$ cat src/rtl/acq_frame_streamer_if.sv
// Sample-in / word-out bus of the acquisition frame streamer.
// The master side is the streamer itself: it consumes channel-tagged samples
// and produces framed output words under valid/ready flow control.
interface acq_frame_streamer_if #(
  parameter int SAMPLE_W = 16,
  parameter int CH_W     = 5,
  parameter int OUT_W    = 32
);
  // ADC sample side (no ready: at most one sample per cycle)
  logic [SAMPLE_W-1:0] s_data;
  logic                s_valid;
  logic [CH_W-1:0]     s_ch;

  // Output word stream towards the DMA/packet stage
  logic [OUT_W-1:0]    m_data;
  logic                m_valid;
  logic                m_ready;
  logic                m_frame_last;
  logic                m_last;

  modport master (
    input  s_data, s_valid, s_ch, m_ready,
    output m_data, m_valid, m_frame_last, m_last
  );

  modport slave (
    output s_data, s_valid, s_ch, m_ready,
    input  m_data, m_valid, m_frame_last, m_last
  );
endinterface

$ cat src/rtl/acq_frame_streamer.sv
// Acquisition frame streamer.
// Gathers one sample per channel into a frame, hands complete frames to a
// single holding register and serialises that register word by word onto a
// valid/ready stream. A capture ends after FRAMES accepted frames; frames
// that complete while the holding register is still busy are counted and
// discarded.
module acq_frame_streamer #(
  parameter int NUM_CH   = 22,
  parameter int SAMPLE_W = 16,
  parameter int CH_W     = 5,
  parameter int OUT_W    = 32,
  parameter int FRAMES   = 1000,
  parameter int DROP_W   = 16
) (
  input  logic                  clk,
  input  logic                  rst,
  acq_frame_streamer_if.master  bus,
  input  logic                  i_start,
  input  logic                  i_stop,
  output logic                  o_busy,
  output logic                  o_done,
  output logic [DROP_W-1:0]     o_drop_cnt,
  output logic                  o_ch_err
);

  localparam int FRAME_W = NUM_CH * SAMPLE_W;
  localparam int WPF     = (FRAME_W + OUT_W - 1) / OUT_W;
  localparam int PAD_W   = WPF * OUT_W;
  localparam int WIDX_W  = (WPF > 1) ? $clog2(WPF) : 1;
  localparam int FC_W    = $clog2(FRAMES + 1);
  localparam logic [CH_W:0] NUM_CH_L = (CH_W+1)'(NUM_CH);

  typedef enum logic [1:0] {
    ST_IDLE,
    ST_ARMED,
    ST_CAPTURE,
    ST_DRAIN
  } state_t;

  // Control state
  state_t              r_state;
  logic [NUM_CH-1:0]   r_mask;
  logic [FC_W-1:0]     r_frame_cnt;
  logic [WIDX_W-1:0]   r_word_idx;
  logic                r_hold_full;
  logic                r_frame_last;
  logic                r_m_last;
  logic                r_last_frame;
  logic                r_done;
  logic [DROP_W-1:0]   r_drop_cnt;
  logic                r_ch_err;

  // Data state
  logic [FRAME_W-1:0]  r_frame;
  logic [PAD_W-1:0]    r_hold;

  // Combinational decode
  logic                w_hs;
  logic                w_hs_last;
  logic                w_ch_ok;
  logic                w_wr;
  logic                w_ch_bad;
  logic                w_complete;
  logic                w_hold_free;
  logic                w_load;
  logic                w_drop;
  logic                w_shift;
  logic                w_final;
  logic                w_next_is_last;
  logic [FRAME_W-1:0]  w_frame_next;
  logic [NUM_CH-1:0]   w_mask_next;

  // A word moves when the holding register presents it and downstream takes it.
  assign w_hs      = r_hold_full && bus.m_ready;
  assign w_hs_last = w_hs && r_frame_last;
  assign w_shift   = w_hs && !r_frame_last;

  // Channel indices at or above NUM_CH are not slots of the frame.
  assign w_ch_ok = ({1'b0, bus.s_ch} < NUM_CH_L);

  // In ARMED only a channel-0 sample is taken, so every frame starts aligned
  // to a sweep. stop has priority over any capture activity in its cycle.
  assign w_wr = bus.s_valid && w_ch_ok && !i_stop &&
                ((r_state == ST_CAPTURE) ||
                 ((r_state == ST_ARMED) && (bus.s_ch == '0)));

  assign w_ch_bad = bus.s_valid && !w_ch_ok && !i_stop && (r_state == ST_CAPTURE);

  // Merge the incoming sample into the frame image and the slot mask.
  always_comb begin
    w_frame_next = r_frame;
    w_mask_next  = r_mask;
    if (w_wr) begin
      for (int c = 0; c < NUM_CH; c++) begin
        if (bus.s_ch == CH_W'(c)) begin
          w_frame_next[c*SAMPLE_W +: SAMPLE_W] = bus.s_data;
          w_mask_next[c]                       = 1'b1;
        end
      end
    end
  end

  // A frame completes in the cycle its last missing slot is written. The
  // holding register counts as free when its final word leaves this cycle,
  // which lets frames follow each other without a bubble.
  assign w_complete     = w_wr && (&w_mask_next);
  assign w_hold_free    = !r_hold_full || w_hs_last;
  assign w_load         = w_complete && w_hold_free;
  assign w_drop         = w_complete && !w_hold_free;
  assign w_final        = (r_frame_cnt == FC_W'(FRAMES - 1));
  assign w_next_is_last = (r_word_idx == WIDX_W'(WPF - 2));

  // Control path: FSM, capture mask, output sequencing and status counters.
  always_ff @(posedge clk or posedge rst) begin
    if (rst) begin
      r_state      <= ST_IDLE;
      r_mask       <= '0;
      r_frame_cnt  <= '0;
      r_word_idx   <= '0;
      r_hold_full  <= 1'b0;
      r_frame_last <= 1'b0;
      r_m_last     <= 1'b0;
      r_last_frame <= 1'b0;
      r_done       <= 1'b0;
      r_drop_cnt   <= '0;
      r_ch_err     <= 1'b0;
    end else begin
      r_done <= 1'b0;

      // Output word sequencing
      if (w_hs) begin
        if (r_frame_last) begin
          r_hold_full  <= 1'b0;
          r_frame_last <= 1'b0;
          r_m_last     <= 1'b0;
        end else begin
          r_word_idx   <= r_word_idx + WIDX_W'(1);
          r_frame_last <= w_next_is_last;
          r_m_last     <= w_next_is_last && r_last_frame;
        end
      end

      // A completed frame enters the holding register (overrides the release above)
      if (w_load) begin
        r_hold_full  <= 1'b1;
        r_word_idx   <= '0;
        r_frame_last <= (WPF == 1);
        r_m_last     <= (WPF == 1) && w_final;
        r_last_frame <= w_final;
        r_frame_cnt  <= r_frame_cnt + FC_W'(1);
      end

      // Slot mask restarts after every completed frame, kept or dropped
      if (w_wr) begin
        r_mask <= w_complete ? '0 : w_mask_next;
      end

      if (w_drop && (r_drop_cnt != '1)) begin
        r_drop_cnt <= r_drop_cnt + DROP_W'(1);
      end

      if (w_ch_bad) begin
        r_ch_err <= 1'b1;
      end

      case (r_state)
        ST_IDLE: begin
          if (i_start && !i_stop) begin
            r_state     <= ST_ARMED;
            r_frame_cnt <= '0;
            r_mask      <= '0;
            r_ch_err    <= 1'b0;
            r_drop_cnt  <= '0;
          end
        end
        ST_ARMED: begin
          if (w_load && w_final) begin
            r_state <= ST_DRAIN;
          end else if (w_wr) begin
            r_state <= ST_CAPTURE;
          end
        end
        ST_CAPTURE: begin
          if (w_load && w_final) begin
            r_state <= ST_DRAIN;
          end
        end
        ST_DRAIN: begin
          if (w_hs_last) begin
            r_state <= ST_IDLE;
            r_done  <= 1'b1;
          end
        end
        default: r_state <= ST_IDLE;
      endcase

      // Abort: drop whatever is pending, silently
      if (i_stop && (r_state != ST_IDLE)) begin
        r_state      <= ST_IDLE;
        r_mask       <= '0;
        r_hold_full  <= 1'b0;
        r_frame_last <= 1'b0;
        r_m_last     <= 1'b0;
        r_last_frame <= 1'b0;
      end
    end
  end

  // Frame assembly and output holding register; pure data, validity lives in control.
  always_ff @(posedge clk) begin
    if (w_wr) begin
      r_frame <= w_frame_next;
    end
    if (w_load) begin
      r_hold <= PAD_W'(w_frame_next);
    end else if (w_shift) begin
      r_hold <= r_hold >> OUT_W;
    end
  end

  // Word 0 sits in the low bits of the holding register and each accepted
  // word shifts the next one down; data is forced to zero when nothing is valid.
  assign bus.m_data       = r_hold_full ? r_hold[OUT_W-1:0] : '0;
  assign bus.m_valid      = r_hold_full;
  assign bus.m_frame_last = r_frame_last;
  assign bus.m_last       = r_m_last;

  assign o_busy     = (r_state != ST_IDLE);
  assign o_done     = r_done;
  assign o_drop_cnt = r_drop_cnt;
  assign o_ch_err   = r_ch_err;

endmodule

$ cat src/flat_wrapper.sv
// flat-port wrapper written by rule: the top's interface ports become plain ports
module acq_frame_streamer_flat 
#(
  parameter int NUM_CH   = 22,
  parameter int SAMPLE_W = 16,
  parameter int CH_W     = 5,
  parameter int OUT_W    = 32,
  parameter int FRAMES   = 1000,
  parameter int DROP_W   = 16
)
  (clk, rst, i_start, i_stop, o_busy, o_done, o_drop_cnt, o_ch_err, bus_s_data, bus_s_valid, bus_s_ch, bus_m_ready, bus_m_data, bus_m_valid, bus_m_frame_last, bus_m_last);
  acq_frame_streamer_if #(.SAMPLE_W(SAMPLE_W), .CH_W(CH_W), .OUT_W(OUT_W)) bus_i ();
  input  logic clk;
  input  logic rst;
  input  logic i_start;
  input  logic i_stop;
  output logic o_busy;
  output logic o_done;
  output logic [DROP_W-1:0] o_drop_cnt;
  output logic o_ch_err;
  input wire logic [$bits(bus_i.s_data)-1:0] bus_s_data;
  input wire logic [$bits(bus_i.s_valid)-1:0] bus_s_valid;
  input wire logic [$bits(bus_i.s_ch)-1:0] bus_s_ch;
  input wire logic [$bits(bus_i.m_ready)-1:0] bus_m_ready;
  output wire logic [$bits(bus_i.m_data)-1:0] bus_m_data;
  output wire logic [$bits(bus_i.m_valid)-1:0] bus_m_valid;
  output wire logic [$bits(bus_i.m_frame_last)-1:0] bus_m_frame_last;
  output wire logic [$bits(bus_i.m_last)-1:0] bus_m_last;
  assign bus_i.s_data = bus_s_data;
  assign bus_i.s_valid = bus_s_valid;
  assign bus_i.s_ch = bus_s_ch;
  assign bus_i.m_ready = bus_m_ready;
  assign bus_m_data = bus_i.m_data;
  assign bus_m_valid = bus_i.m_valid;
  assign bus_m_frame_last = bus_i.m_frame_last;
  assign bus_m_last = bus_i.m_last;
  acq_frame_streamer #(.NUM_CH(NUM_CH), .SAMPLE_W(SAMPLE_W), .CH_W(CH_W), .OUT_W(OUT_W), .FRAMES(FRAMES), .DROP_W(DROP_W)) u_core (.clk(clk), .rst(rst), .bus(bus_i), .i_start(i_start), .i_stop(i_stop), .o_busy(o_busy), .o_done(o_done), .o_drop_cnt(o_drop_cnt), .o_ch_err(o_ch_err));
endmodule
$ cat config.mk
export PLATFORM = asap7
export DESIGN_NAME = acq_frame_streamer_flat
export DESIGN_NICKNAME = d
export VERILOG_FILES = /design/src/rtl/acq_frame_streamer_if.sv /design/src/rtl/acq_frame_streamer.sv /design/src/flat_wrapper.sv
export SDC_FILE = /design/constraint.sdc
export NUM_CORES = 1
export LEC_CHECK = 0
export BUFFER_PORTS_ARGS = -buffer_cell BUFx4_ASAP7_75t_R
export CORE_ASPECT_RATIO = 0.75
export CORE_MARGIN = 1
export CORE_UTILIZATION = 62
export CORNER = BC
export DETAILED_ROUTE_END_ITERATION = 8
export GPL_TIMING_DRIVEN = 0
export PLACE_DENSITY = 0.82
export SETUP_SLACK_MARGIN = 50.0
export SYNTH_ARGS = -nofsm -noshare
export SYNTH_HDL_FRONTEND = slang
export SYNTH_SLANG_ARGS = --single-unit
$ cat constraint.sdc
# times in ps, capacitances in fF
create_clock -name clk -period 500 [get_ports clk]
set_input_delay 100 -clock clk [delete_from_list [all_inputs] [get_ports clk]]
set_output_delay 100 -clock clk [all_outputs]
set_load 1 [all_outputs]
Yosys cells after proc, flatten, opt, wreduce, memory -nomap -nowiden --
Index checks and enable logic that the tools add are counted.
Word-level totals: bits in registers 764, bits of input ports 27
Cells by class: reductions and logical operators 37, multiplexer cells 89, equality and inequality tests 32, $add $sub $neg 3, $lt $le $gt $ge 1
Operator list (count):
- 352-bit two-way mux | 3
- 16-bit two-way mux | 25
- 22-bit two-way mux | 6
- 1-bit two-way mux | 41
- 5-bit by 4-bit == test with 1-bit output (second input constant) | 8
- 32-bit two-way mux | 1
- 5-bit == test (second input constant) | 6
- 10-bit two-way mux | 3
- 22-bit AND reduction | 1
- 5-bit by 3-bit == test with 1-bit output (second input constant) | 4
- 1-bit logical AND | 18
- 16-bit by 1-bit adder with 16-bit output (second input constant) | 1
- 16-bit != test (second input constant) | 1
- 2-bit two-way mux | 6
- 4-bit two-way mux | 3
- 10-bit by 1-bit adder with 10-bit output (second input constant) | 1
- 10-bit == test (second input constant) | 1
- 5-bit by 2-bit == test with 1-bit output (second input constant) | 2
- 2-bit one-hot mux with 4 select lines | 1
- 2-bit nonzero test | 4
- 3-bit by 1-bit != test with 1-bit output (second input constant) | 2
- 3-bit nonzero test | 2
- 5-bit by 1-bit == test with 1-bit output (second input constant) | 1
- 1-bit logical NOT | 5
- 13 further kinds | 16

Logic depth before layout (Yosys ltp) --
Gate-level depths: netlist (run 1).
depth in word-level cells 12, gate-level depth with buffers 15, mapped depth without buffers 8

Least setup slack after synthesis (run 1) --
No wires, ideal clock.
kind input to register, from in bus_s_ch[2], to reg u_core.r_hold[100], setup time 15.1 ps, data arrival time 409.7 ps, stages 15, path slack 75.3 ps, path through BUFx3 > OR5x1 > AND2x4 > BUFx6f > OR5x1 > BUFx3 > AO22x1 > OR5x1 > OR5x1 > BUFx3 > BUFx6f > BUFx12f > BUFx12f > NAND2x1 > OA21x2
Between the ends: cells in the longest elaborated chain, start to end 9
Ends and longest elaborated chain:
- from (decl) | RTL line flat_wrapper.sv:23 | input wire logic [$bits(bus_i.s_ch)-1:0] bus_s_ch;
- 5-bit less-than comparator / 5-bit logical NOT (equally long branches) | RTL line acq_frame_streamer.sv:79, acq_frame_streamer.sv:85, acq_frame_streamer.sv:95
- 1-bit logical AND, on equally long branches | RTL line acq_frame_streamer.sv:83, acq_frame_streamer.sv:85
- 1-bit logical AND / 1-bit logical OR (equally long branches) | RTL line acq_frame_streamer.sv:83, acq_frame_streamer.sv:84
- 1-bit logical AND | RTL line acq_frame_streamer.sv:83 | assign w_wr = bus.s_valid && w_ch_ok && !i_stop &&
- 22-bit two-way mux | RTL line acq_frame_streamer.sv:93 | if (w_wr) begin
- 22-bit AND reduction | RTL line acq_frame_streamer.sv:106 | assign w_complete = w_wr && (&w_mask_next);
- 1-bit logical AND | RTL line acq_frame_streamer.sv:106
- 1-bit logical AND | RTL line acq_frame_streamer.sv:108 | assign w_load = w_complete && w_hold_free;
- 352-bit two-way mux / 2-bit nonzero test (equally long branches)
- to (signal assigned) | RTL line acq_frame_streamer.sv:215 | r_hold <= PAD_W'(w_frame_next);
- to (signal assigned) | RTL line acq_frame_streamer.sv:217 | r_hold <= r_hold >> OUT_W;
- to (decl) | RTL line acq_frame_streamer.sv:55 | logic [PAD_W-1:0] r_hold;
Several ways; a longest one is shown, not always the timed one. A chain may end at the register's enable or synchronous reset.

Worst setup path after layout (run 1) --
from reg u_core.r_state[1], to reg u_core.r_hold[74]
Between the ends: cells in the longest elaborated chain, start to end 9
Ends and longest elaborated chain:
- from (decl) | RTL line acq_frame_streamer.sv:41 | state_t r_state;
- from (signal assigned) | RTL line acq_frame_streamer.sv:116 | r_state <= ST_IDLE;
- from (signal assigned) | RTL line acq_frame_streamer.sv:169 | r_state <= ST_ARMED;
- from (signal assigned) | RTL line acq_frame_streamer.sv:178 | r_state <= ST_DRAIN;
- 2-bit by 1-bit == test with 1-bit output | RTL line acq_frame_streamer.sv:85 | ((r_state == ST_ARMED) && (bus.s_ch == '0)));
- 1-bit logical AND | RTL line acq_frame_streamer.sv:85
- 1-bit logical OR * | RTL line acq_frame_streamer.sv:84 | ((r_state == ST_CAPTURE) ||
- 1-bit logical AND * | RTL line acq_frame_streamer.sv:83
- 22-bit two-way mux | RTL line acq_frame_streamer.sv:93
- 22-bit AND reduction | RTL line acq_frame_streamer.sv:106
- 1-bit logical AND | RTL line acq_frame_streamer.sv:106
- 1-bit logical AND | RTL line acq_frame_streamer.sv:108
- 352-bit two-way mux / 2-bit nonzero test (equally long branches)
Every way passes the cells marked *; elsewhere a longest branch is shown, timed or not.

==> results.txt, run 1 <==
----------------------------------------------------
[Floorplan]
  Die area ... 869.7 sq um
  Die height ... 25.79 um
  Area of the placeable core ... 743.3 sq um
  Width of the chip ... 33.72 um
  I/O pin total ... 81
  Starting density of the core ... 0.6295
  Placement row count ... 87

[Clock network]
  CTS clock-pin slew for the worst setup and hold paths ... 23 ps
  Clock tree from TritonCTS ... built
  Worst skew pair latency ... 77 ps
  Post CTS Setup Buffer Count ... 0
  Clock buffers created by TritonCTS ... 36
  Root buffer cell ... BUFx8_ASAP7_75t_R
  Sinks on Clock Net ... 764
  Total number of H-tree levels ... 2
  Longest Clk Path Bufs ... 3
  Number of cells upsized or downsized after cts ... 0
  Hold buffer count at CTS ... 0

[Place]
  Placed cell area ... 485.1 sq um
  Count of placed standard cells including taps ... 3,735
  Worst setup slack after placement ... 30.95 ps
  Count of input and output buffers ... 78
  Routability congestion estimate ... 0.6353
  Post-detail-place hpwl ... 8126 um

[Critical path]
  Slowest cell on crit path ... DFFASRHQNx1_ASAP7_75t_R
  CP max FO ... 10
  Worst flop-to-flop path endpoint ... u_core.r_hold[74]
  Most repeated library cell on the critical path ... BUFx2_ASAP7_75t_R
  Reg2Reg Setup Slack ... 74 ps
  Arrival time of data at the critical path endpoint ... 486 ps
  Path depth of the worst reg2reg path ... 15
  Required @ worst endpoint ... 560 ps
  Kind of critical path ... flip-flop to flip-flop
  Buffers plus inverters on the worst setup path ... 7
  Capturing element type of the critical path ... flip-flop
  Reg-to-reg startpoint ... u_core.r_state[1]
  Worst path cell trace ... BUFx2 > XNOR2x1 > OR3x1 > BUFx2 > OR4x1 > BUFx2 > AO221x1 > OR5x1 > OR5x1 > BUFx3 > BUFx6f > BUFx12f > BUFx12f > NAND2x1 > OA21x2
  Biggest cell delay along the critical path ... 39 ps
  Critical Path Source Type ... flip-flop
  Kind of cell adding the most delay to the critical path ... buffers and inverters

[Timing]
  Hold Slack ... 39.69 ps
  Total of endpoints with negative setup slack in the final report ... 0
  RSZ-0062 raised after global routing ... false
  Post-Route Skew ... 11.27 ps
  Portion of the clock cycle consumed by the worst path in the final layout ... 0.8513
  Max-Slew Margin vs Limit ... 0.7718
  Pins over their slew limit ... 0
  Min Tclk post-route ... 425.7 ps
  Max Fclk ... 2.349 GHz
  Post-route setup slack ... 74.34 ps
  Aggregate negative setup slack ... 0 ps
  Hold Fails Final Rpt ... 0
  Slew at the pin closest to its max-slew limit ... 73.02 ps

[Power]
  Total power density per cell area ... 7900 nW/um^2
  Total chip power ... 3.952 mW
  LEAKAGE ... 363.3 nW
  Maximum ir drop on the vdd rail ... 0.005037 V

[GRT]
  GRT Residual Overflow ... 0
  Wire length of the first global-routing pass ... 16,130 um
  Total track usage ... 0.1472
  Largest net degree at the start of global routing ... 45
  Vias in the first global route ... 28,130

[Finish]
  Filler cell count ... 3,592
  Share of final-layout standard cells stronger than drive strength 1 ... 0.3692
  Ant. Diodes ... 0
  Core occupancy in the finished layout ... 0.6730
  Final-stage net count ... 3,582
  P&R area growth vs syn ... 6.908%
  Number of cells in the finished layout apart from fillers ... 3,799
  Final cell area excluding filler cells ... 500.2 sq um

[Logic synthesis]
  Post-synthesis instance total ... 3,379
  Share of synthesized area occupied by flip-flops and latches ... 0.4873
  Count of synthesis-stage warnings from yosys ... 1
  Count of different cell masters after synthesis ... 34
  Syn Area/Cell ... 0.1385 sq um
  Cell Area, Synth ... 467.9 sq um
  Flip-flop and latch count after synthesis ... 764

[Route]
  Detailed-routing wirelength on M2 ... 4161 um
  Average routed wire per standard cell ... 2.902 um
  # DRC ... 0
  Routed via count divided by cell count ... 8.364
  Vias ... 31,770
  Wire length on M3 ... 5049 um
  First drt pass iteration count ... 4
  Wire length on M4 ... 1616 um
  First DRT Iteration DRCs ... 1,006
  Post-route ant nets ... 0
  Final WL ... 11,020 um

[Job]
  Reported max-cap violation count ... 0

[Worst hold path]
  Type of the tightest min-delay check ... primary input to asynchronous set/reset pin

[Outcome]
  Result of the run ... finished, final reports clean

----------------------------------------------------
[final cells by class]
class	count	area (sq um)	area share
buffer	284	23.42	0.04681
multi-input combinational	2207	211.0	0.4219
clock buffer	60	14.73	0.02944
timing repair buffer	79	8.281	0.01655
clock inverter	4	0.3645	0.0007287
sequential	764	228.0	0.4558
tie	60	2.624	0.005246
inverter	123	5.395	0.01078
tap	218	6.357	0.01271
[flip-flops by register name, summed over array words and instances (netlist names)]
name                     cells
u_core.bus.m_valid           1
u_core.o_done                1
u_core.o_drop_cnt           16
u_core.o_ch_err              1
u_core.r_hold              352
u_core.r_frame             352
u_core.r_state               2
u_core.r_mask               22
u_core.r_frame_cnt          10
u_core.r_word_idx            4
u_core.r_last_frame          1
u_core.bus.m_frame_last      1
u_core.bus.m_last            1
[power by group]
part | internal (mW) | switching (mW) | total (mW)
Combinational | 0.0339 | 0.0709 | 0.105
Clock | 0.819 | 0.792 | 1.61
Sequential | 2.23 | 0.00562 | 2.24
Total | 3.08 | 0.868 | 3.95
[Yosys cell counts]
master,instances,area share
INVx1_ASAP7_75t_R,123,0.011
OR2x2_ASAP7_75t_R,10,0.0019
AOI221x1_ASAP7_75t_R,2,0.00087
OR5x1_ASAP7_75t_R,19,0.0047
BUFx3_ASAP7_75t_R,33,0.0062
XNOR2x1_ASAP7_75t_R,1,0.00037
AND4x1_ASAP7_75t_R,4,0.00087
NAND2x1_ASAP7_75t_R,553,0.10
OR3x1_ASAP7_75t_R,28,0.0052
AND3x1_ASAP7_75t_R,42,0.0079
BUFx12f_ASAP7_75t_R,11,0.0062
OAI22x1_ASAP7_75t_R,1,0.00031
XNOR2x2_ASAP7_75t_R,2,0.00069
AO221x1_ASAP7_75t_R,79,0.025
XOR2x2_ASAP7_75t_R,1,0.00034
NAND3x1_ASAP7_75t_R,1,0.00034
BUFx6f_ASAP7_75t_R,2,0.00062
DFFHQNx1_ASAP7_75t_R,704,0.44
AOI22x1_ASAP7_75t_R,2,0.00062
AND2x2_ASAP7_75t_R,301,0.056
DFFASRHQNx1_ASAP7_75t_R,60,0.049
NOR2x1_ASAP7_75t_R,143,0.027
AO22x1_ASAP7_75t_R,7,0.0020
TIEHIx1_ASAP7_75t_R,1,0.000093
AND5x1_ASAP7_75t_R,4,0.0010
OAI21x1_ASAP7_75t_R,38,0.0095
AO21x1_ASAP7_75t_R,316,0.059
AND2x4_ASAP7_75t_R,2,0.00062
BUFx2_ASAP7_75t_R,238,0.037
OA21x2_ASAP7_75t_R,570,0.12
AOI21x1_ASAP7_75t_R,41,0.010
OR4x1_ASAP7_75t_R,30,0.0065
NOR3x1_ASAP7_75t_R,2,0.00069
OA211x2_ASAP7_75t_R,8,0.0020
[cell families (layout without fill, tap and decap cells)]
group                  count (synthesis)  in the layout  share of synthesized area
flip-flops                           764            764                     0.4873
other                                  1             60                 0.00009348
XOR/XNOR                               4              4                   0.001402
AND/OR/NAND/NOR                     1139           1139                     0.2162
AO/OA/AOI/OAI                       1064           1064                     0.2335
buffers and inverters                407            550                    0.06154
[how the worst max path moves through the flow]
stage | startpoint | to | slack, ps | cells after the start
floorplan | bus_s_ch[2] | u_core.r_hold[100] | 75 | 15
global placement | bus_s_ch[1] | u_core.r_hold[296] | 32 | 13
detailed placement | bus_s_ch[2] | u_core.r_hold[296] | 31 | 13
CTS | u_core.r_state[1] | u_core.r_hold[244] | 88 | 14
global route | u_core.r_state[1] | u_core.r_hold[74] | 70 | 15
finish | u_core.r_state[1] | u_core.r_hold[74] | 74 | 15
[cell usage in the layout, fill, tap and decap left out, types with 2 or more instances in the layout]
cell type	n
AO22x1_ASAP7_75t_R	7
XNOR2x2_ASAP7_75t_R	2
AND5x1_ASAP7_75t_R	4
OR5x1_ASAP7_75t_R	19
NAND2x1_ASAP7_75t_R	553
BUFx4f_ASAP7_75t_R	6
AO21x1_ASAP7_75t_R	316
NOR2x1_ASAP7_75t_R	143
NOR3x1_ASAP7_75t_R	2
DFFASRHQNx1_ASAP7_75t_R	60
BUFx12f_ASAP7_75t_R	11
AOI21x1_ASAP7_75t_R	41
BUFx16f_ASAP7_75t_R	33
BUFx6f_ASAP7_75t_R	2
AND3x1_ASAP7_75t_R	42
OR3x1_ASAP7_75t_R	28
BUFx3_ASAP7_75t_R	33
BUFx12_ASAP7_75t_R	8
AO221x1_ASAP7_75t_R	79
AND2x2_ASAP7_75t_R	301
INVx1_ASAP7_75t_R	122
OR4x1_ASAP7_75t_R	30
OA211x2_ASAP7_75t_R	8
BUFx4_ASAP7_75t_R	78
OA21x2_ASAP7_75t_R	570
AND2x4_ASAP7_75t_R	2
OR2x2_ASAP7_75t_R	10
BUFx2_ASAP7_75t_R	246
INVx5_ASAP7_75t_R	2
BUFx8_ASAP7_75t_R	5
AND4x1_ASAP7_75t_R	4
TIEHIx1_ASAP7_75t_R	60
AOI221x1_ASAP7_75t_R	2
DFFHQNx1_ASAP7_75t_R	704
AOI22x1_ASAP7_75t_R	2
OAI21x1_ASAP7_75t_R	38
[routing by layer]
metal  global-route usage  share of wire  vias to the layer above
M1                      -              -                    11500
M2                 0.3760           0.38                    17630
M3                 0.2826           0.46                     2439
M4                0.04406           0.15                      195
M5                0.01742          0.016                       12
M6                      0        0.00045                        2
M7               0.001536         0.0012                        -
(Power assumes the default switching activity.)
==> run 2, diff against run 1 <==
Settings changed: ABC_AREA set to 1, CAP_MARGIN set to 10, SLEW_MARGIN set to 40.
==> results.txt, run 2 <==
----------------------------------------------------
[Timing]
  Post-Route Skew ... 10.54 ps (was 11.27 ps)
  RSZ-0062 raised after global routing ... false (unchanged)
  Portion of the clock cycle consumed by the worst path in the final layout ... 0.8226 (was 0.8513)
  Hold Fails Final Rpt ... 0 (unchanged)
  Max-Slew Margin vs Limit ... 0.7216 (was 0.7718)
  Max Fclk ... 2.431 GHz (was 2.349 GHz)
  Pins over their slew limit ... 0 (unchanged)
  Slew at the pin closest to its max-slew limit ... 89.10 ps (was 73.02 ps)
  Total of endpoints with negative setup slack in the final report ... 0 (unchanged)
  Hold Slack ... 34.93 ps (was 39.69 ps)
  Min Tclk post-route ... 411.3 ps (was 425.7 ps)
  Aggregate negative setup slack ... 0 ps (unchanged)

[Place]
  Count of placed standard cells including taps ... 3,806 (was 3,735)
  Routability congestion estimate ... 0.6376 (was 0.6353)
  Post-detail-place hpwl ... 9180 um (was 8126 um)
  Count of input and output buffers ... 78 (unchanged)

[Clock network]
  Sinks on Clock Net ... 764 (unchanged)
  Hold buffer count at CTS ... 0 (unchanged)
  Root buffer cell ... BUFx8_ASAP7_75t_R (unchanged)
  Longest Clk Path Bufs ... 3 (unchanged)
  CTS clock-pin slew for the worst setup and hold paths ... 19 ps (was 23 ps)
  Worst skew pair latency ... 78 ps (was 77 ps)
  Number of cells upsized or downsized after cts ... 0 (unchanged)
  Clock buffers created by TritonCTS ... 36 (unchanged)
  Total number of H-tree levels ... 2 (unchanged)
  Post CTS Setup Buffer Count ... 0 (unchanged)
  Clock tree from TritonCTS ... built (unchanged)

[Route]
  Wire length on M4 ... 2157 um (was 1616 um)
  Final WL ... 12,390 um (was 11,020 um)
  # DRC ... 0 (unchanged)
  Vias ... 33,050 (was 31,770)
  Routed via count divided by cell count ... 8.539 (was 8.364)
  First DRT Iteration DRCs ... 851 (was 1,006)
  Detailed-routing wirelength on M2 ... 4238 um (was 4161 um)
  Wire length on M3 ... 5685 um (was 5049 um)
  Post-route ant nets ... 0 (unchanged)
  First drt pass iteration count ... 4 (unchanged)
  Average routed wire per standard cell ... 3.202 um (was 2.902 um)

[Critical path]
  Critical Path Source Type ... flip-flop (unchanged)
  Kind of critical path ... flip-flop to flip-flop (unchanged)
  Capturing element type of the critical path ... flip-flop (unchanged)
  CP max FO ... 10 (unchanged)
  Required @ worst endpoint ... 560 ps (about the same)
  Arrival time of data at the critical path endpoint ... 471 ps (was 486 ps)

[Floorplan]
  I/O pin total ... 81 (unchanged)
  Die height ... 26.02 um (was 25.79 um)
  Placement row count ... 88 (was 87)
  Starting density of the core ... 0.6280 (was 0.6295)
  Die area ... 885.5 sq um (was 869.7 sq um)
  Area of the placeable core ... 759.6 sq um (was 743.3 sq um)
  Width of the chip ... 34.03 um (was 33.72 um)

[Job]
  Reported max-cap violation count ... 0 (unchanged)

[GRT]
  Total track usage ... 0.1646 (was 0.1472)
  GRT Residual Overflow ... 0 (unchanged)
  Largest net degree at the start of global routing ... 29 (was 45)
  Vias in the first global route ... 28,820 (was 28,130)
  Wire length of the first global-routing pass ... 17,690 um (was 16,130 um)

[Logic synthesis]
  Syn Area/Cell ... 0.1384 sq um (was 0.1385 sq um)
  Yosys top cell area share ... 0.4303 (was 0.4387)
  Count of synthesis-stage warnings from yosys ... 1 (unchanged)
  Asr flop ratio synth ... 0.07853 (unchanged)
  Share of synthesized area occupied by flip-flops and latches ... 0.4780 (was 0.4873)
  Count of different cell masters after synthesis ... 33 (was 34)
  Cell Area, Synth ... 477.0 sq um (was 467.9 sq um)
  Leading post-synthesis cells by cell area ... DFFHQNx1_ASAP7_75t_R (43%), NOR2x1_ASAP7_75t_R (7.1%), OAI21x1_ASAP7_75t_R (6.8%) (was DFFHQNx1_ASAP7_75t_R (44%), OA21x2_ASAP7_75t_R (12%), NAND2x1_ASAP7_75t_R (10%))
  Post-synthesis instance total ... 3,446 (was 3,379)
  Library cell with the highest instance count after synthesis ... DFFHQNx1_ASAP7_75t_R (unchanged)
  Commonest cells in the netlist ... DFFHQNx1_ASAP7_75t_R (704), NOR2x1_ASAP7_75t_R (389), INVx1_ASAP7_75t_R (338) (was DFFHQNx1_ASAP7_75t_R (704), OA21x2_ASAP7_75t_R (570), NAND2x1_ASAP7_75t_R (553))
  Flip-flop and latch count after synthesis ... 764 (unchanged)
  Top FF cell, synth ... DFFHQNx1_ASAP7_75t_R (unchanged)
  Top cell type by total area after synthesis ... DFFHQNx1_ASAP7_75t_R (unchanged)

[Finish]
  P&R area growth vs syn ... 6.825% (was 6.908%)
  Ant. Diodes ... 0 (unchanged)
  Commonest cells after routing, fill and taps aside ... DFFHQNx1_ASAP7_75t_R (704), NOR2x1_ASAP7_75t_R (389), INVx1_ASAP7_75t_R (337), AO21x1_ASAP7_75t_R (297), NAND2x1_ASAP7_75t_R (284) (was DFFHQNx1_ASAP7_75t_R (704), OA21x2_ASAP7_75t_R (570), NAND2x1_ASAP7_75t_R (553), AO21x1_ASAP7_75t_R (316), AND2x2_ASAP7_75t_R (301))
  Share of final-layout standard cells stronger than drive strength 1 ... 0.1653 (was 0.3692)
  Number of cells in the finished layout apart from fillers ... 3,870 (was 3,799)
  Most common cell after layout, fill and taps aside ... DFFHQNx1_ASAP7_75t_R (unchanged)
  Registers with the most flip-flops ... u_core.r_frame x352, u_core.r_hold x352, u_core.r_mask x22 (unchanged)
  Final-stage net count ... 3,650 (was 3,582)

[Worst hold path]
  Type of the tightest min-delay check ... flip-flop to flip-flop (was primary input to asynchronous set/reset pin)

[Power]
  LEAKAGE ... 320.4 nW (was 363.3 nW)
  Total power density per cell area ... 12,970 nW/um^2 (was 7900 nW/um^2)
  Maximum ir drop on the vdd rail ... 0.006003 V (was 0.005037 V)

[Outcome]
  Result of the run ... finished, final reports clean (unchanged)

----------------------------------------------------
==> run 2: per-stage QoR <==
step	cell area [sq um]	total power [mW]	util	worst slack [ps]
6_report	509.6	6.610	0.6709	88.69
3_3_place_gp	494.0	5.029	0.6504	42.70
5_1_grt	509.6	6.732	0.6709	82.77
2_1_floorplan	479.6	4.822	-	123.0
3_5_place_dp	494.6	5.059	0.6511	41.82
4_1_cts	509.6	6.583	0.6709	106.2
==> run 2: logic make-up after synthesis <==
logic type	Yosys count	share of synthesized area
AO/OA/AOI/OAI	1053	0.2450
AND/OR/NAND/NOR	1008	0.1970
XOR/XNOR	3	0.001009
buffers and inverters	617	0.07886
flip-flops	764	0.4780
other	1	0.00009169
==> run 2: power breakdown <==
group / total, mW / switching [mW] / internal (mW)
Sequential: 3.74 / 0.421 / 3.31
Clock: 1.61 / 0.809 / 0.801
Combinational: 1.26 / 0.707 / 0.557
Total: 6.61 / 1.94 / 4.67
==> run 2: path summary, 6_finish.rpt <==
path,from,end,slack (ps),depth (start not counted)
max in group asynchronous,rst,u_core.o_drop_cnt[1],387,3
hold reg to reg,u_core.r_hold[296],u_core.r_hold[296],35,1
hold / removal,u_core.r_hold[296],u_core.r_hold[296],35,1
min in group asynchronous,rst,u_core.r_mask[18],44,2
setup / recovery,u_core.r_state[0],u_core.r_hold[239],89,14
setup reg to reg,u_core.r_state[0],u_core.r_hold[239],89,14
==> run 2: metal layers <==
layer | part of all wire | up-vias | GRT usage
M4 | 0.17 | 248 | 0.06781
M7 | 0 | - | 0
M2 | 0.34 | 18130 | 0.3977
M1 | - | 11750 | -
M3 | 0.46 | 2913 | 0.3158
M6 | 0.00065 | 0 | 0.0008409
M5 | 0.024 | 8 | 0.02658
==> run 2: area by class of cell <==
| cell class | count | area (sq um) |
|---|---|---|
| plain buffers | 277 | 22.72 |
| clock buffers | 53 | 14.03 |
| clock inverters | 11 | 1.006 |
| fillers | 3675 | 250.0 |
| inverters | 340 | 14.92 |
| multi-input cells | 2064 | 211.3 |
| flip-flops and latches | 764 | 228.0 |
| well taps | 221 | 6.444 |
| tie cells | 60 | 2.624 |
| repair buffers | 80 | 8.486 |
==> run 2: critical path: stages (launching register included) <==
cell,delay (ps)
DFFASRHQNx1_ASAP7_75t_R,58
XOR2x2_ASAP7_75t_R,26
NAND2x1_ASAP7_75t_R,12
NOR2x2_ASAP7_75t_R,18
NAND2x2_ASAP7_75t_R,14
BUFx6f_ASAP7_75t_R,18
BUFx6f_ASAP7_75t_R,20
OAI21x1_ASAP7_75t_R,19
NAND2x1_ASAP7_75t_R,18
NOR3x1_ASAP7_75t_R,23
NAND3x2_ASAP7_75t_R,37
NAND2x2_ASAP7_75t_R,31
BUFx4f_ASAP7_75t_R,29
BUFx6f_ASAP7_75t_R,27
OAI21x1_ASAP7_75t_R,11
==> run 3, diff against run 2 <==
Settings changed: CORE_UTILIZATION 62 to 56, PLACE_DENSITY 0.82 to 0.79.
Clock period 500 ps to 341 ps, I/O delays scaled along.
==> results.txt, run 3 (synthesis gave the netlist of run 2 again) <==
----------------------------------------------------
[Finish]
  Most common cell after layout, fill and taps aside ... DFFHQNx1_ASAP7_75t_R (unchanged)
  Share of final-layout standard cells stronger than drive strength 1 ... 0.1982 (was 0.1653)
  Final-stage net count ... 3,737 (was 3,650)
  P&R area growth vs syn ... 12.06% (was 6.825%)
  Commonest cells after routing, fill and taps aside ... DFFHQNx1_ASAP7_75t_R (704), NOR2x1_ASAP7_75t_R (373), INVx1_ASAP7_75t_R (333), AO21x1_ASAP7_75t_R (297), OAI21x1_ASAP7_75t_R (279) (was DFFHQNx1_ASAP7_75t_R (704), NOR2x1_ASAP7_75t_R (389), INVx1_ASAP7_75t_R (337), AO21x1_ASAP7_75t_R (297), NAND2x1_ASAP7_75t_R (284))
  Ant. Diodes ... 0 (unchanged)
  Registers with the most flip-flops ... u_core.r_frame x352, u_core.r_hold x352, u_core.r_mask x22 (unchanged)

[Job]
  Reported max-cap violation count ... 0 (unchanged)

[Timing]
  Portion of the clock cycle consumed by the worst path in the final layout ... 1.032 (was 0.8226)
  Hold Fails Final Rpt ... 0 (unchanged)
  Slew at the pin closest to its max-slew limit ... 90.58 ps (was 89.10 ps)
  Pins over their slew limit ... 0 (unchanged)
  Max-Slew Margin vs Limit ... 0.7169 (was 0.7216)
  RSZ-0062 raised after global routing ... true (was false)
  Post-Route Skew ... 10.29 ps (was 10.54 ps)
  Min Tclk post-route ... 352.0 ps (was 411.3 ps)
  Max Fclk ... 2.841 GHz (was 2.431 GHz)
  Total of endpoints with negative setup slack in the final report ... 236 (was 0)
  Post-route setup slack ... -11.04 ps (was 88.69 ps)
  Hold Slack ... 6.445 ps (was 34.93 ps)

[Critical path]
  Arrival time of data at the critical path endpoint ... 421 ps (was 471 ps)
  Biggest cell delay along the critical path ... 43 ps (was 58 ps)
  Slowest cell on crit path ... DFFASRHQNx1_ASAP7_75t_R (unchanged)
  Capturing element type of the critical path ... flip-flop (unchanged)
  Critical Path Source Type ... flip-flop (unchanged)
  Most repeated library cell on the critical path ... BUFx6f_ASAP7_75t_R (unchanged)
  Required @ worst endpoint ... 410 ps (was 560 ps)
  Worst path cell trace ... BUFx6f > XOR2x2 > NAND2x2 > NOR2x2 > NAND2x2 > BUFx6f > BUFx12f > OAI21x1 > NAND2x1 > NOR2x1 > NAND3x1 > NOR3x1 > BUFx6f > NOR2x2 > BUFx2 > BUFx4f > AOI22x1 (was XOR2x2 > NAND2x1 > NOR2x2 > NAND2x2 > BUFx6f > BUFx6f > OAI21x1 > NAND2x1 > NOR3x1 > NAND3x2 > NAND2x2 > BUFx4f > BUFx6f > OAI21x1)
  CP max FO ... 10 (unchanged)
  Buffers plus inverters on the worst setup path ... 6 (was 4)
  Kind of cell adding the most delay to the critical path ... buffers and inverters (was simple AND/OR/NAND/NOR gates)
  Kind of critical path ... flip-flop to flip-flop (unchanged)

[Floorplan]
  Width of the chip ... 35.70 um (was 34.03 um)
  Die height ... 27.28 um (was 26.02 um)
  I/O pin total ... 81 (unchanged)
  Die area ... 973.8 sq um (was 885.5 sq um)
  Starting density of the core ... 0.5647 (was 0.6280)
  Placement row count ... 93 (was 88)
  Area of the placeable core ... 844.8 sq um (was 759.6 sq um)

[Clock network]
  Root buffer cell ... BUFx8_ASAP7_75t_R (unchanged)
  Clock tree from TritonCTS ... built (unchanged)
  Sinks on Clock Net ... 764 (unchanged)
  Worst skew pair latency ... 78 ps (about the same)
  CTS clock-pin slew for the worst setup and hold paths ... 16 ps (was 19 ps)
  Total number of H-tree levels ... 2 (unchanged)
  Longest Clk Path Bufs ... 3 (unchanged)
  Clock buffers created by TritonCTS ... 38 (was 36)

[Route]
  Detailed-routing wirelength on M2 ... 4751 um (was 4238 um)
  Post-route ant nets ... 0 (unchanged)
  Wire length on M4 ... 2192 um (was 2157 um)
  First DRT Iteration DRCs ... 897 (was 851)
  Wire length on M3 ... 5757 um (was 5685 um)
  Vias ... 33,630 (was 33,050)
  # DRC ... 0 (unchanged)
  Routed via count divided by cell count ... 8.469 (was 8.539)
  Final WL ... 13,030 um (was 12,390 um)
  Average routed wire per standard cell ... 3.280 um (was 3.202 um)
  First drt pass iteration count ... 4 (unchanged)

[GRT]
  M4 usage ... 0.06075 (was 0.06781)
  M2 routing resource usage after global routing ... 0.3893 (was 0.3977)
  Layer with the highest usage ... M2 (unchanged)
  Total track usage ... 0.1546 (was 0.1646)
  Wire length of the first global-routing pass ... 17,990 um (was 17,690 um)
  M3 capacity usage during global routing ... 0.2854 (was 0.3158)
  Vias in the first global route ... 28,120 (was 28,820)
  GRT Residual Overflow ... 0 (unchanged)
  Largest net degree at the start of global routing ... 30 (was 29)

[Power]
  Maximum ir drop on the vdd rail ... 0.006558 V (was 0.006003 V)
  Total power density per cell area ... 18,490 nW/um^2 (was 12,970 nW/um^2)
  LEAKAGE ... 357.5 nW (was 320.4 nW)

[Worst hold path]
  Type of the tightest min-delay check ... primary input to asynchronous set/reset pin (was flip-flop to flip-flop)

[Place]
  Post-detail-place hpwl ... 9207 um (was 9180 um)
  Routability congestion estimate ... 0.6194 (was 0.6376)
  Count of input and output buffers ... 78 (unchanged)
  Worst setup slack after placement ... -78.94 ps (was 41.82 ps)

[Outcome]
  Result of the run ... finished, violations left (was finished, final reports clean)
  Violated checks ... setup timing

----------------------------------------------------
==> run 3: changes by cell type in the layout (fill, tap and decap cells not counted), sizes merged <==
| cell | delta |
|---|---|
| BUF | +83 |
| CKINVDC | +6 |
==> run 3: report_power, final <==
part,internal [mW],switching [mW],total [mW]
combinational,0.859,1.07,1.93
sequential,4.86,0.630,5.49
clock,1.20,1.27,2.47
==> run 3: through the flow <==
step                      std cells  instance area [sq um]    util  TNS, ps  power [mW]
after detailed placement       3819                  501.0  0.5931   -27656       7.465
final                          3971                  534.6  0.6328   -956.9       9.883
after floorplan                3505                  485.4       -        0       7.110
after CTS                      3925                  525.0  0.6215  -0.8239       9.825
after global routing           3971                  534.6  0.6328    -3429       10.06
after global placement         3816                  500.2  0.5921   -28206       7.431
==> run 3: worst paths after layout <==
kind	depth (start not counted)	to	slack [ps]	from
setup / recovery	17	u_core.r_hold[29]	-11	u_core.r_state[1]
hold / removal	3	u_core.r_mask[12]	6	rst
setup reg to reg	17	u_core.r_hold[29]	-11	u_core.r_state[1]
hold reg to reg	1	u_core.r_hold[202]	35	u_core.r_hold[202]
max in group asynchronous	5	u_core.r_frame_cnt[8]	254	rst
min in group clk	2	u_core.r_frame[39]	13	bus_s_data[7]
==> run 3: metal layers <==
| metal | up-vias | part of all wire |
|---|---|---|
| M6 | 6 | 0.00031 |
| M7 | - | 0.0017 |
| M2 | 18650 | 0.36 |
| M3 | 2800 | 0.44 |
| M4 | 243 | 0.17 |
| M5 | 11 | 0.023 |
| M1 | 11930 | - |
==> run 3: layout make-up <==
| type | count | area [sq um] |
|---|---|---|
| fill | 4144 | 310.2 |
| sequential | 764 | 228.0 |
| multi-input combinational | 2064 | 214.0 |
| buffer | 277 | 31.20 |
| timing repair buffer | 165 | 19.77 |
| inverter | 340 | 14.99 |
| clock buffer | 51 | 13.98 |
| tap | 233 | 6.794 |
| clock inverter | 17 | 3.149 |
| tie | 60 | 2.624 |
==> run 3: repair_timing <==
| action | in CTS | in global routing |
|---|---|---|
| pin swaps | 28 | 58 |
| hold endpoints to repair | 4 | 0 |
| endpoints found under the setup margin | 648 | 666 |
| gates resized for setup | 81 | 91 |
| hold buffers | 1 | 0 |
| setup buffers | 33 | 28 |
| cloned | 4 | 18 |
==> run 3: tightest hold or removal path, cell delays in order <==
cell               delay, ps
BUFx2_ASAP7_75t_R         10
BUFx4_ASAP7_75t_R         17
INVx2_ASAP7_75t_R         11
